**src/rtl/seg_scan_mux.sv**
```systemverilog
`default_nettype none
// +------------------------------------------------------------------------+
// | seg_scan_mux : 3-digit segment scanner with per-frame snapshot/blanking |
// | Revision 1.0                                                            |
// +------------------------------------------------------------------------+
module seg_scan_mux #(
   parameter int         SCAN_DIV  = 1000,
   parameter int         BLANK_CYC = 4,
   parameter logic [7:0] SEG_OFF   = 8'hFF,
   parameter int         CNT_W     = 16
) (
   input  logic       Clk,
   input  logic       Reset,
   input  logic       En,
   input  logic       Hold,
   input  logic [7:0] S0,
   input  logic [7:0] S1,
   input  logic [7:0] S2,
   output logic [7:0] Seg,
   output logic [2:0] Dig,
   output logic       Frame
);

   localparam logic [CNT_W-1:0] SHOW_LAST  = CNT_W'(SCAN_DIV - 1);
   localparam logic [CNT_W-1:0] BLANK_LAST = CNT_W'((BLANK_CYC > 0) ? BLANK_CYC - 1 : 0);
   localparam bit               HAS_BLANK  = (BLANK_CYC > 0);
   localparam logic [2:0]       DIG_OFF    = 3'b111;

   typedef enum logic [1:0] {
      IDLE  = 2'd0,
      BLANK = 2'd1,
      SHOW  = 2'd2
   } state_t;

   state_t           state;
   logic [1:0]       idx;
   logic [CNT_W-1:0] cnt;
   logic [7:0]       sh0;
   logic [7:0]       sh1;
   logic [7:0]       sh2;

   logic             show_done;
   logic             blank_done;
   logic             frame_start;
   logic [1:0]       idx_next;
   logic [7:0]       snap0;
   logic [7:0]       snap1;
   logic [7:0]       snap2;

   function automatic logic [2:0] dig_sel(input logic [1:0] i);
      case (i)
         2'd0:    dig_sel = 3'b110;
         2'd1:    dig_sel = 3'b101;
         2'd2:    dig_sel = 3'b011;
         default: dig_sel = 3'b111;
      endcase
   endfunction

   function automatic logic [7:0] seg_sel(input logic [1:0] i, input logic [7:0] a,
                                          input logic [7:0] b, input logic [7:0] c);
      case (i)
         2'd0:    seg_sel = a;
         2'd1:    seg_sel = b;
         2'd2:    seg_sel = c;
         default: seg_sel = SEG_OFF;
      endcase
   endfunction

   always_comb begin
      show_done   = (state == SHOW)  && (cnt == SHOW_LAST);
      blank_done  = (state == BLANK) && (cnt == BLANK_LAST);
      frame_start = En && ((state == IDLE) || (show_done && (idx == 2'd2)));
      idx_next    = idx + 2'd1;
      // Values the shadows will hold after a frame-start edge.
      snap0       = Hold ? sh0 : S0;
      snap1       = Hold ? sh1 : S1;
      snap2       = Hold ? sh2 : S2;
   end

   always_ff @(posedge Clk or posedge Reset) begin
      if (Reset) begin
         state <= IDLE;
         idx   <= 2'd0;
         cnt   <= '0;
         Dig   <= DIG_OFF;
         Seg   <= SEG_OFF;
         Frame <= 1'b0;
         sh0   <= SEG_OFF;
         sh1   <= SEG_OFF;
         sh2   <= SEG_OFF;
      end else if (!En) begin
         state <= IDLE;
         idx   <= 2'd0;
         cnt   <= '0;
         Dig   <= DIG_OFF;
         Seg   <= SEG_OFF;
         Frame <= 1'b0;
      end else if (frame_start) begin
         idx   <= 2'd0;
         cnt   <= '0;
         Frame <= 1'b1;
         sh0   <= snap0;
         sh1   <= snap1;
         sh2   <= snap2;
         if (HAS_BLANK) begin
            state <= BLANK;
            Dig   <= DIG_OFF;
            Seg   <= SEG_OFF;
         end else begin
            state <= SHOW;
            Dig   <= dig_sel(2'd0);
            Seg   <= snap0;
         end
      end else begin
         Frame <= 1'b0;
         case (state)
            BLANK: begin
               if (blank_done) begin
                  state <= SHOW;
                  cnt   <= '0;
                  Dig   <= dig_sel(idx);
                  Seg   <= seg_sel(idx, sh0, sh1, sh2);
               end else begin
                  cnt <= cnt + CNT_W'(1);
               end
            end
            SHOW: begin
               // The idx==2 wrap is taken by the frame_start branch above.
               if (show_done) begin
                  idx <= idx_next;
                  cnt <= '0;
                  if (HAS_BLANK) begin
                     state <= BLANK;
                     Dig   <= DIG_OFF;
                     Seg   <= SEG_OFF;
                  end else begin
                     state <= SHOW;
                     Dig   <= dig_sel(idx_next);
                     Seg   <= seg_sel(idx_next, sh0, sh1, sh2);
                  end
               end else begin
                  cnt <= cnt + CNT_W'(1);
               end
            end
            default: begin
               state <= IDLE;
               idx   <= 2'd0;
               cnt   <= '0;
               Dig   <= DIG_OFF;
               Seg   <= SEG_OFF;
            end
         endcase
      end
   end

endmodule
`default_nettype wire

```
**config.mk**
```make
export PLATFORM = asap7
export DESIGN_NAME = seg_scan_mux
export DESIGN_NICKNAME = d
export VERILOG_FILES = /design/src/rtl/seg_scan_mux.sv
export SDC_FILE = /design/constraint.sdc
export NUM_CORES = 1
export LEC_CHECK = 0
export BUFFER_PORTS_ARGS = -buffer_cell BUFx4_ASAP7_75t_R
export CELL_PAD_IN_SITES_DETAIL_PLACEMENT = 1
export CELL_PAD_IN_SITES_GLOBAL_PLACEMENT = 1
export CORE_ASPECT_RATIO = 1.4
export CORE_MARGIN = 1.2
export CORE_UTILIZATION = 35
export CORNER = BC
export DETAILED_ROUTE_END_ITERATION = 10
export GPL_TIMING_DRIVEN = 1
export PLACE_DENSITY = 0.76
export SYNTH_ARGS = -nofsm -noshare
export SYNTH_HDL_FRONTEND = slang
export SYNTH_SLANG_ARGS = --single-unit
```
**constraint.sdc**
```tcl
# times in ps, capacitances in fF
create_clock -name Clk -period 224 [get_ports Clk]
set_clock_uncertainty 10 [all_clocks]
set_input_delay 44.8 -clock Clk [delete_from_list [all_inputs] [get_ports Clk]]
set_output_delay 44.8 -clock Clk [all_outputs]
set_load 2 [all_outputs]
```
Yosys cells after proc, flatten, opt, wreduce, memory -nomap -nowiden
Index checks and enable logic that the tools add are counted.
{"block": "totals", "mem_count": 0, "ramBits": 0, "input_bits": 28, "word_cells": 59, "latchBits": 0, "output_inout_bits": 12, "register_bits": 56, "romBits": 0}
{"block": "classes", "n_eq_ne": 9, "n_reduce_logical": 10, "shifts": 0, "div": 0, "bitwise_logic": 1, "multipliers": 0, "magnitude_cmp": 0, "muxes": 28, "addsub": 2}
{"operator": "2-to-1 mux 16 bit", "count": 4}
{"operator": "2-to-1 mux 8 bit", "count": 4}
{"operator": "case mux 16 bit (2 select lines)", "count": 1}
{"operator": "case mux 8 bit (3 select lines)", "count": 1}
{"operator": "adder 16 x 1 -> 16 bit, second input constant", "count": 1}
{"operator": "equality test 16 x 10 -> 1 bit, second input constant", "count": 1}
{"operator": "equality test 16 x 2 -> 1 bit, second input constant", "count": 1}
{"operator": "case mux 8 bit (2 select lines)", "count": 1}
{"operator": "2-to-1 mux 2 bit", "count": 7}
{"operator": "2-to-1 mux 3 bit", "count": 4}
{"operator": "case mux 3 bit (3 select lines)", "count": 1}
{"operator": "inequality test 4 bit, second input constant", "count": 2}
{"operator": "case mux 2 bit (2 select lines)", "count": 2}
{"operator": "case mux 3 bit (2 select lines)", "count": 1}
{"operator": "equality test 2 x 1 -> 1 bit, second input constant", "count": 2}
{"operator": "equality test 2 bit, second input constant", "count": 2}
{"operator": "logical AND 1 bit", "count": 4}
{"operator": "zero test 2 bit", "count": 2}
{"operator": "AND reduction 2 bit", "count": 2}
{"operator": "inequality test 3 bit, second input constant", "count": 1}
{"operator": "AND reduction 3 bit", "count": 1}
{"operator": "adder 2 x 1 -> 2 bit, second input constant", "count": 1}
{"operator": "2-to-1 mux 1 bit", "count": 2}
{"operator": "logical OR 1 bit", "count": 1}
{"operator": "inverter 1 bit", "count": 1}

Logic depth before layout (Yosys ltp)
Gate-level depths: netlist of the first run.
{"block": "depth", "ltp_word": 7, "mapped_depth": 8, "mapped_depth_nobuf": 5}

Least setup slack after synthesis of the first run
OpenSTA, ideal clock, no wires.
{"block": "synth_path", "path_kind": "register -> register", "from": "register cnt[0]", "to": "register cnt[15]", "period_less_slack_ps": 240.8, "path_buffers": 0, "required_ps": 199.4, "arrival_ps": 216.2, "setup_ps": 14.6, "path_stages_with_launch": 6, "path_slack_ps": -16.8, "cell_sequence": "DFFASRHQNx1 -> OR5x1 -> OR5x1 -> OR5x1 -> XOR2x2 -> AND2x2"}
{"block": "synth_between", "elab_chain_len": 7, "elab_cells_between_ends": 13, "classes_between": "1 x add/sub; 2 x eq/ne; 5 x mux; 5 x reduce/logical"}
{"element": "start: declaration", "line": "37", "text": "logic [CNT_W-1:0] cnt;"}
{"element": "start signal: assignment", "line": "124", "text": "cnt <= cnt + CNT_W'(1);"}
{"element": "start signal: assignment", "line": "142", "text": "cnt <= cnt + CNT_W'(1);"}
{"element": "branches (longest 5 deep; another with adder 16 x 1 -> 16 bit)"}
{"element": "2-to-1 mux 16 bit *", "line": "98", "text": "end else if (frame_start) begin"}
{"element": "2-to-1 mux 16 bit *", "line": "91", "text": "end else if (!En) begin"}
Mark *: on every way between the ends.
A chain may end at the register's enable or synchronous reset.

Final worst setup path of the first run
{"block": "layout_path", "from": "register cnt[1]", "to": "register sh1[3]"}
{"block": "layout_between", "elab_chain_len": 6}
{"element": "equality test 16 x 10 -> 1 bit", "line": "70", "text": "show_done = (state == SHOW) && (cnt == SHOW_LAST);"}
{"element": "logical AND 1 bit", "line": "70"}
{"element": "logical AND 1 bit", "line": "72", "text": "frame_start = En && ((state == IDLE) || (show_done && (idx == 2'd2)));"}
{"element": "logical OR 1 bit", "line": "72"}
{"element": "logical AND 1 bit", "line": "72"}
{"element": "AND reduction 3 bit (no source line)"}
{"element": "end signal: assignment", "line": "103", "text": "sh1 <= snap1;"}
{"element": "end: declaration", "line": "39", "text": "logic [7:0] sh1;"}
No other way between the ends.

==> results.json, run 1 <==
{
  "die_w_um": 11.9,
  "rr_endpoint": "sh1[3]",
  "path_class": "flip-flop to flip-flop",
  "start_kind": "flip-flop",
  "drtIter0Drc": 57,
  "post-route-util": 0.465,
  "syn_avg_cell_area_um2": 0.146,
  "finalCriticalPeriod_ps": 222,
  "hp-class": "primary input to flip-flop",
  "port_buffers": 39,
  "hpwl_um": 699,
  "r2r_cells": 7,
  "drc": 0,
  "clock_sinks": 56,
  "route.final.wire_length_um": 891,
  "hold_depth": 2,
  "slowest_stage": "DFFASRHQNx1",
  "ir_drop_v": 0.00503,
  "slew_viol_final": 0,
  "tns_ps": 0,
  "total_power_mw": 1.06,
  "cts_tree": "done",
  "seq_area_frac_synth": 0.479,
  "min-delay-start": "S2[2]",
  "finalWeightedCongestion": 0.558,
  "io_pins": 40,
  "syn_inst": 304,
  "vias_per_cell": 5.82,
  "drive_above_1_share": 0.357,
  "place_area_um2": 55.5,
  "crit_fanout": 25,
  "worstSetupEndpointType": "flip-flop",
  "placeableCoreArea_um2": 122,
  "cts_inserted_buffers": 5,
  "diodes": 0,
  "grt_usage": 0.0611,
  "placementRows": 48,
  "synth-seq-cells": 56,
  "via_count": 3050,
  "finalHoldViolations": 0,
  "setup_viol": 0,
  "cts-root-buf": "BUFx4",
  "grt_pass1_vias": 3067,
  "worstPathRequired_ps": 245,
  "clk_latency_ps": 44,
  "ant_nets": 0,
  "grt_max_degree": 26,
  "initial_core_util": 0.362,
  "die-area_um2": 187,
  "critPathLaunch": "cnt[1]",
  "cpPeakStageDelay_ps": 49,
  "slew-limit-headroom": 0.714,
  "drtPass1Iterations": 4,
  "drv_cap": 0,
  "cts_max_path_buffers": 2,
  "reg2reg_slack_ps": 2,
  "grt_pass1_wl_mm": 1.49,
  "die_y_um": 15.7,
  "arrival_ps": 243,
  "crit_chain": "BUFx3 -> NOR2x1 -> AND5x2 -> AO32x2 -> BUFx6f -> AO21x1 -> OA21x2",
  "grt-ovfl-total": 0,
  "max_freq_mhz": 4500,
  "min_to": "sh2[2]",
  "leakage_nw": 30.1,
  "yosys_warnings": 1,
  "path_buf_inv": 2,
  "r2r-start": "cnt[1]",
  "synthDistinctLibCells": 28,
  "status": "complete, no violations",
  "pwr_density_cell_nw_per_um2": 18600,
  "wl_per_cell_um": 1.70,
  "synth_area_um2": 44.3,
  "finalCritPeriodShare": 0.991,
  "clk_pin_slew_ps": 23,
  "fin_nets": 455,
  "area_delta_synth_final_pct": 28.6,
  "tightest_slew_ps": 91.4,
  "ctsHtreeMaxLevel": 2,
  "cp_top_family": "compound AO/OA/AOI/OAI gates",
  "fin_area_um2": 57.0
}
## cell families (layout without fill, tap and decap cells)
kind of cell           count (synthesis)  in the layout  share of synthesized area
AO/OA/AOI/OAI                        103            103                      0.259
other                                  1             56                   0.000987
XOR/XNOR                               5              5                     0.0181
flip-flops                            56             56                      0.479
AND/OR/NAND/NOR                       79             80                      0.169
buffers and inverters                 60            128                     0.0737
## cells in the final DEF, fill, tap and decap left out, drive strengths merged, types with 5 or more instances in the layout
cell,n
AOI211,11
OR3,5
AND2,27
AOI21,15
AO21,37
AND4,6
INV,42
OA21,27
XOR2,5
AO22,7
NAND2,15
DFFASRHQN,56
AND3,14
BUF,86
TIEHI,56
## state kept, by name (all words and copies together) (netlist names)
register	flops
cnt	16
Seg	8
sh0	8
sh1	8
sh2	8
Dig	3
idx	2
state	2
Frame	1
## cell usage after synthesis, drive strengths merged
master | count | area, um2
AO21 | 37 | 3.24
OR2 | 3 | 0.262
OAI21 | 3 | 0.350
AND5 | 2 | 0.408
AO22 | 7 | 0.919
AND3 | 14 | 1.22
TIEHI | 1 | 0.0437
OR3 | 5 | 0.437
INV | 42 | 1.84
AO31 | 1 | 0.233
OA21 | 27 | 2.76
XOR2 | 5 | 0.802
AOI211 | 11 | 1.92
AOI21 | 15 | 1.75
BUF | 18 | 1.43
AOI221 | 1 | 0.204
DFFASRHQN | 56 | 21.2
NAND2 | 14 | 1.28
AO32 | 1 | 0.117
OR4 | 2 | 0.204
NOR3 | 1 | 0.160
AND2 | 27 | 2.36
AND4 | 6 | 0.612
OR5 | 3 | 0.350
NOR2 | 2 | 0.175
## worst max path at each step
stage	endpoint	slack [ps]	cells after the start
floorplan	cnt[15]	-15	5
global placement	cnt[13]	6	6
detailed placement	cnt[13]	3	6
CTS	cnt[13]	2	6
global route	sh1[3]	-0.8	7
finish	sh1[3]	2	7
## what timing repair did
item	CTS	global route
hold buffers	0	0
gates resized for setup	0	1
gates cloned	0	1
pin swaps	0	3
setup buffers	1	2
endpoints found under the setup margin	1	3
## per-layer routing
metal,global-route usage,vias to the layer above,routed length (um)
M7,0,-,0
M5,0.0204,0,31
M3,0.132,99,484
M1,-,1218,-
M4,0.0142,22,41
M2,0.129,1711,334
M6,0,0,0
## final cells by class
type | instances | area [um2]
Inverter | 42 | 1.85
Fill cell | 802 | 65.5
Tie cell | 56 | 2.45
Tap cell | 96 | 2.80
Multi-Input combinational cell | 188 | 19.9
Clock buffer | 8 | 1.15
Sequential cell | 56 | 21.2
Timing Repair Buffer | 78 | 7.63
## power by group
group	total (mW)	internal, mW	switching (mW)
sequential	0.428	0.394	0.0344
clock	0.251	0.134	0.117
combinational	0.382	0.208	0.174
total	1.06	0.736	0.325
## through the flow
| step | cells | setup WS, ps | hold WS, ps |
|---|---|---|---|
| after floorplan | 359 | -15.0 | 37.5 |
| after global placement | 512 | 5.57 | 39.0 |
| after detailed placement | 512 | 3.48 | 39.6 |
| after CTS | 521 | 1.63 | 6.33 |
| after global routing | 524 | -0.752 | 4.56 |
| final | 524 | 2.01 | 7.07 |
Power figures use the tool's default switching activity.
==> run 2: changes to the inputs <==
- CORE_ASPECT_RATIO: 1.4 -> 0.9
- CTS_CLUSTER_DIAMETER: not set -> 5
==> run 2 against run 1 <==
Net effect:
- die area decreased by 0.37%
- combinational power fell by 2%
- routed wire length grew 2.6%
- critical path type unchanged
- worst setup slack better by 3.9 ps
- cell count is 5.2% lower
- first-iteration DRC count up 1.8%
- critical path depth fell by 1
- non-clock buffer count fell by 6
- via count up 3.0%
- final area shrank 2.6%
- global-route usage rose by 0.093 points
==> results.json, run 2 (same netlist as run 1, synthesis figures left out) <==
{
  "status": "complete, no violations",
  "largest_reg_flops": 16,
  "cts-hold-fix-buffers": 0,
  "grt_max_degree": 25,
  "crit_chain": "AND4x1 -> AND5x2 -> AO32x2 -> BUFx6f -> AO21x1 -> OA21x2",
  "hp-class": "primary input to flip-flop",
  "diodes": 0,
  "finalCritPeriodShare": 0.974,
  "io_pins": 40,
  "ant_nets": 0,
  "start_kind": "flip-flop",
  "rsz0062_at_grt": "no",
  "cts_max_path_buffers": 2,
  "via_count": 3141,
  "route.final.wire_length_um": 914,
  "drtIter0Drc": 58,
  "clk_latency_ps": 45,
  "clk_pin_slew_ps": 25,
  "die_w_um": 14.3,
  "slowest_stage": "DFFASRHQNx1",
  "path_buf_inv": 1,
  "ir_drop_v": 0.00448,
  "grt-ovfl-total": 0,
  "drive_above_1_share": 0.349,
  "cpPeakStageDelay_ps": 46,
  "hpwl_um": 699,
  "ctsHtreeMaxLevel": 2,
  "holdWs_ps": 5.98,
  "port_buffers": 39,
  "cts_tree": "done",
  "initial_core_util": 0.367,
  "cts-root-buf": "BUFx4",
  "fin_nets": 448,
  "grt_pass1_wl_mm": 1.51,
  "crit_fanout": 21,
  "vias_per_cell": 6.32,
  "clock_sinks": 56,
  "placementRows": 38,
  "cp_top_family": "simple AND/OR/NAND/NOR gates",
  "finalCriticalPeriod_ps": 218,
  "wl_per_cell_um": 1.84,
  "tightest_slew_ps": 68.0,
  "max_freq_mhz": 4580,
  "drv_cap": 0,
  "die-area_um2": 186,
  "path_class": "flip-flop to flip-flop",
  "setup_viol": 0,
  "worstPathRequired_ps": 246,
  "area_delta_synth_final_pct": 25.2,
  "die_y_um": 13.1,
  "placeableCoreArea_um2": 121,
  "layout_common_cells": "DFFASRHQNx1, TIEHIx1, BUFx4",
  "worstSetupEndpointType": "flip-flop",
  "grt_usage": 0.0620,
  "drc": 0,
  "leakage_nw": 29.0,
  "final_cells": 497,
  "arrival_ps": 240,
  "slew_viol_final": 0,
  "fin_area_um2": 55.5,
  "largest_register": "cnt",
  "pwr_density_cell_nw_per_um2": 18200,
  "slew-limit-headroom": 0.788,
  "finalWeightedCongestion": 0.546,
  "finalHoldViolations": 0,
  "grt_pass1_vias": 3045,
  "dp_cells": 487,
  "cts_inserted_buffers": 5,
  "place_area_um2": 54.4,
  "drtPass1Iterations": 3
}
[run 2: cell count changes in the layout (fill, tap and decap cells not counted)]
cell     delta
INVx3       +1
NAND2x1     -1
BUFx12      -2
INVx5       +1
BUFx3       -6
[run 2: metrics by stage]
stage          power [mW]  setup TNS (ps)  setup WS [ps]  utilization
6_report             1.01               0           5.87        0.459
5_1_grt              1.05               0         0.0778        0.459
4_1_cts              1.01               0           2.50        0.458
3_5_place_dp        0.815               0           6.61        0.451
3_3_place_gp        0.809               0           8.27        0.451
2_1_floorplan       0.746           -29.7          -15.0            -
[run 2: worst paths after layout]
| path | from | end | slack, ps | cells past startpoint |
|---|---|---|---|---|
| min reg2reg | Seg[6] | Seg[6] | 39 | 3 |
| max in group asynchronous | Reset | cnt[0] | 127 | 4 |
| max reg2reg | cnt[12] | sh0[5] | 6 | 6 |
| min in group asynchronous | Reset | sh1[5] | 9 | 2 |
| max | cnt[12] | sh0[5] | 6 | 6 |
| min | S0[2] | sh0[2] | 6 | 2 |
[run 2: power breakdown]
group	total [mW]	internal, mW	switching (mW)	leakage (nW)
sequential	0.432	0.393	0.0384	6.51
combinational	0.373	0.202	0.170	21.9
clock	0.206	0.0806	0.125	0.663
total	1.01	0.676	0.334	29.0
[run 2: what timing repair did]
item | CTS | global route
endpoints found under the setup margin | 0 | 23
setup buffers | 0 | 2
resized for setup | 0 | 1
[run 2: cell type report]
| type | count | area [um2] |
|---|---|---|
| Fill cell | 769 | 65.3 |
| Tie cell | 56 | 2.45 |
| Multi-Input combinational cell | 187 | 19.8 |
| Clock inverter | 2 | 0.175 |
| Timing Repair Buffer | 72 | 7.10 |
| Inverter | 42 | 1.85 |
| Sequential cell | 56 | 21.2 |
| Tap cell | 76 | 2.22 |
| Clock buffer | 6 | 0.685 |
[run 2: metal layers]
metal / track usage / vias to the layer above / routed length [um]
M1: - / 1203 / -
M7: 0 / - / 0
M6: 0 / 0 / 0
M2: 0.152 / 1783 / 400
M5: 0.0164 / 0 / 22
M3: 0.120 / 136 / 424
M4: 0.0135 / 19 / 67
==> run 3: changes to the inputs <==
- RECOVER_POWER: not set -> 25
==> run 3 against run 2 <==
Net effect:
- core utilization is 0.072 points lower
- hold slack better by 0.24 ps
- via count is 1.8% higher
- critical endpoint is now sh1[1]
- routed wire length is 0.66% higher
- global-route usage stayed put
==> results.json, run 3 (same netlist as run 1, synthesis figures left out) <==
{
  "finalHoldViolations": 0,
  "cpPeakStageDelay_ps": 52,
  "drc": 0,
  "crit_chain": "AND2x2 -> AND5x2 -> AO32x2 -> NAND2x2 -> OA21x2",
  "placementRows": 38,
  "largest_register": "cnt",
  "grt-ovfl-total": 0,
  "cp_top_family": "simple AND/OR/NAND/NOR gates",
  "slowest_stage": "DFFASRHQNx1",
  "io_pins": 40,
  "status": "complete, no violations",
  "placeableCoreArea_um2": 121,
  "path_buf_inv": 0,
  "start_kind": "flip-flop",
  "seqPwrFrac": 0.428,
  "ant_nets": 0,
  "path_class": "flip-flop to flip-flop",
  "cts_inserted_buffers": 5,
  "drtPass1Iterations": 2,
  "grt_pass1_vias": 3045,
  "slew-limit-headroom": 0.649,
  "grt_pass1_wl_mm": 1.51,
  "worstPathRequired_ps": 246,
  "setup_viol": 0,
  "finalCritPeriodShare": 0.976,
  "cts-root-buf": "BUFx4",
  "ir_drop_v": 0.00448,
  "initial_core_util": 0.367,
  "swShare": 0.330,
  "die_y_um": 13.1,
  "largest_reg_flops": 16,
  "clk_pin_slew_ps": 24,
  "rsz0062_at_grt": "no",
  "drtIter0Drc": 53,
  "port_buffers": 39,
  "area_delta_synth_final_pct": 25.0,
  "via_count": 3196,
  "pwr_density_cell_nw_per_um2": 18200,
  "grt_usage": 0.0620,
  "clock_sinks": 56,
  "ctsHtreeMaxLevel": 2,
  "post-route-util": 0.459,
  "switchingPower_uw": 334,
  "arrival_ps": 241,
  "die_w_um": 14.3,
  "cts_max_path_buffers": 2,
  "cts_tree": "done",
  "hp-class": "primary input to flip-flop",
  "leakage_nw": 28.9,
  "finalWeightedCongestion": 0.546,
  "finalCriticalPeriod_ps": 219,
  "holdWs_ps": 6.22,
  "grt_max_degree": 25,
  "route.final.wire_length_um": 920,
  "tightest_slew_ps": 112,
  "clk_latency_ps": 44,
  "max_freq_mhz": 4570,
  "internal_power_uw": 676,
  "worstSetupEndpointType": "flip-flop",
  "fin_nets": 448,
  "clkPwrFrac": 0.204,
  "fillerInstances": 769,
  "hpwl_um": 699,
  "vias_per_cell": 6.43,
  "wl_per_cell_um": 1.85,
  "comb_power_share": 0.369,
  "drive_above_1_share": 0.347,
  "crit_fanout": 24,
  "die-area_um2": 186,
  "slew_viol_final": 0,
  "tns_ps": 0,
  "drv_cap": 0,
  "cts-hold-fix-buffers": 0,
  "layout_common_cells": "DFFASRHQNx1, TIEHIx1, BUFx4",
  "diodes": 0
}
-- run 3: cell type report --
class / count / area (um2) / area share
flip-flops and latches: 56 / 21.2 / 0.383
multi-input cells: 187 / 19.8 / 0.357
repair buffers: 72 / 7.03 / 0.127
tie cells: 56 / 2.45 / 0.0442
well taps: 76 / 2.22 / 0.0400
inverters: 42 / 1.84 / 0.0332
clock buffers: 6 / 0.685 / 0.0124
clock inverters: 2 / 0.175 / 0.00316
-- run 3: final timing paths --
kind	start	end	slack, ps	cells past startpoint
worst max-delay path	cnt[4]	sh1[1]	5	5
min in group asynchronous	Reset	sh1[5]	29	2
worst min-delay path	S0[2]	sh0[2]	6	2
max in group asynchronous	Reset	cnt[0]	73	4
worst min register to register	Seg[6]	Seg[6]	39	3
worst max register to register	cnt[4]	sh1[1]	5	5
-- run 3: what timing repair did --
item                                    CTS  global route
endpoints found under the setup margin    0            23
setup buffers                             0             2
endpoints found under the hold margin     0             0
gates resized for setup                   0             1
-- run 3: metrics by stage --
stage | cell area, um2 | worst slack, ps | std cells | power, mW
2_1_floorplan | 46.8 | -15.0 | 359 | 0.746
3_3_place_gp | 54.4 | 8.27 | 487 | 0.809
3_5_place_dp | 54.4 | 6.61 | 487 | 0.815
4_1_cts | 55.3 | 2.50 | 495 | 1.01
5_1_grt | 55.4 | 0.0778 | 497 | 1.05
6_report | 55.4 | 5.42 | 497 | 1.01
-- run 3: power by group through the flow --
stage	Combinational (mW)	Sequential, mW	Clock (mW)
after CTS	0.374	0.432	0.208
after floorplan	0.309	0.437	0
final	0.372	0.432	0.206
after global routing	0.393	0.437	0.217
after global placement	0.369	0.441	0
after detailed placement	0.373	0.442	0
-- run 3: routing by layer --
metal / vias to the layer above / track usage / routed length [um]
M7: - / 0 / 0
M6: 0 / 0 / 0
M5: 0 / 0.0164 / 22
M4: 19 / 0.0135 / 65
M3: 142 / 0.120 / 428
M2: 1832 / 0.152 / 404
M1: 1203 / - / -
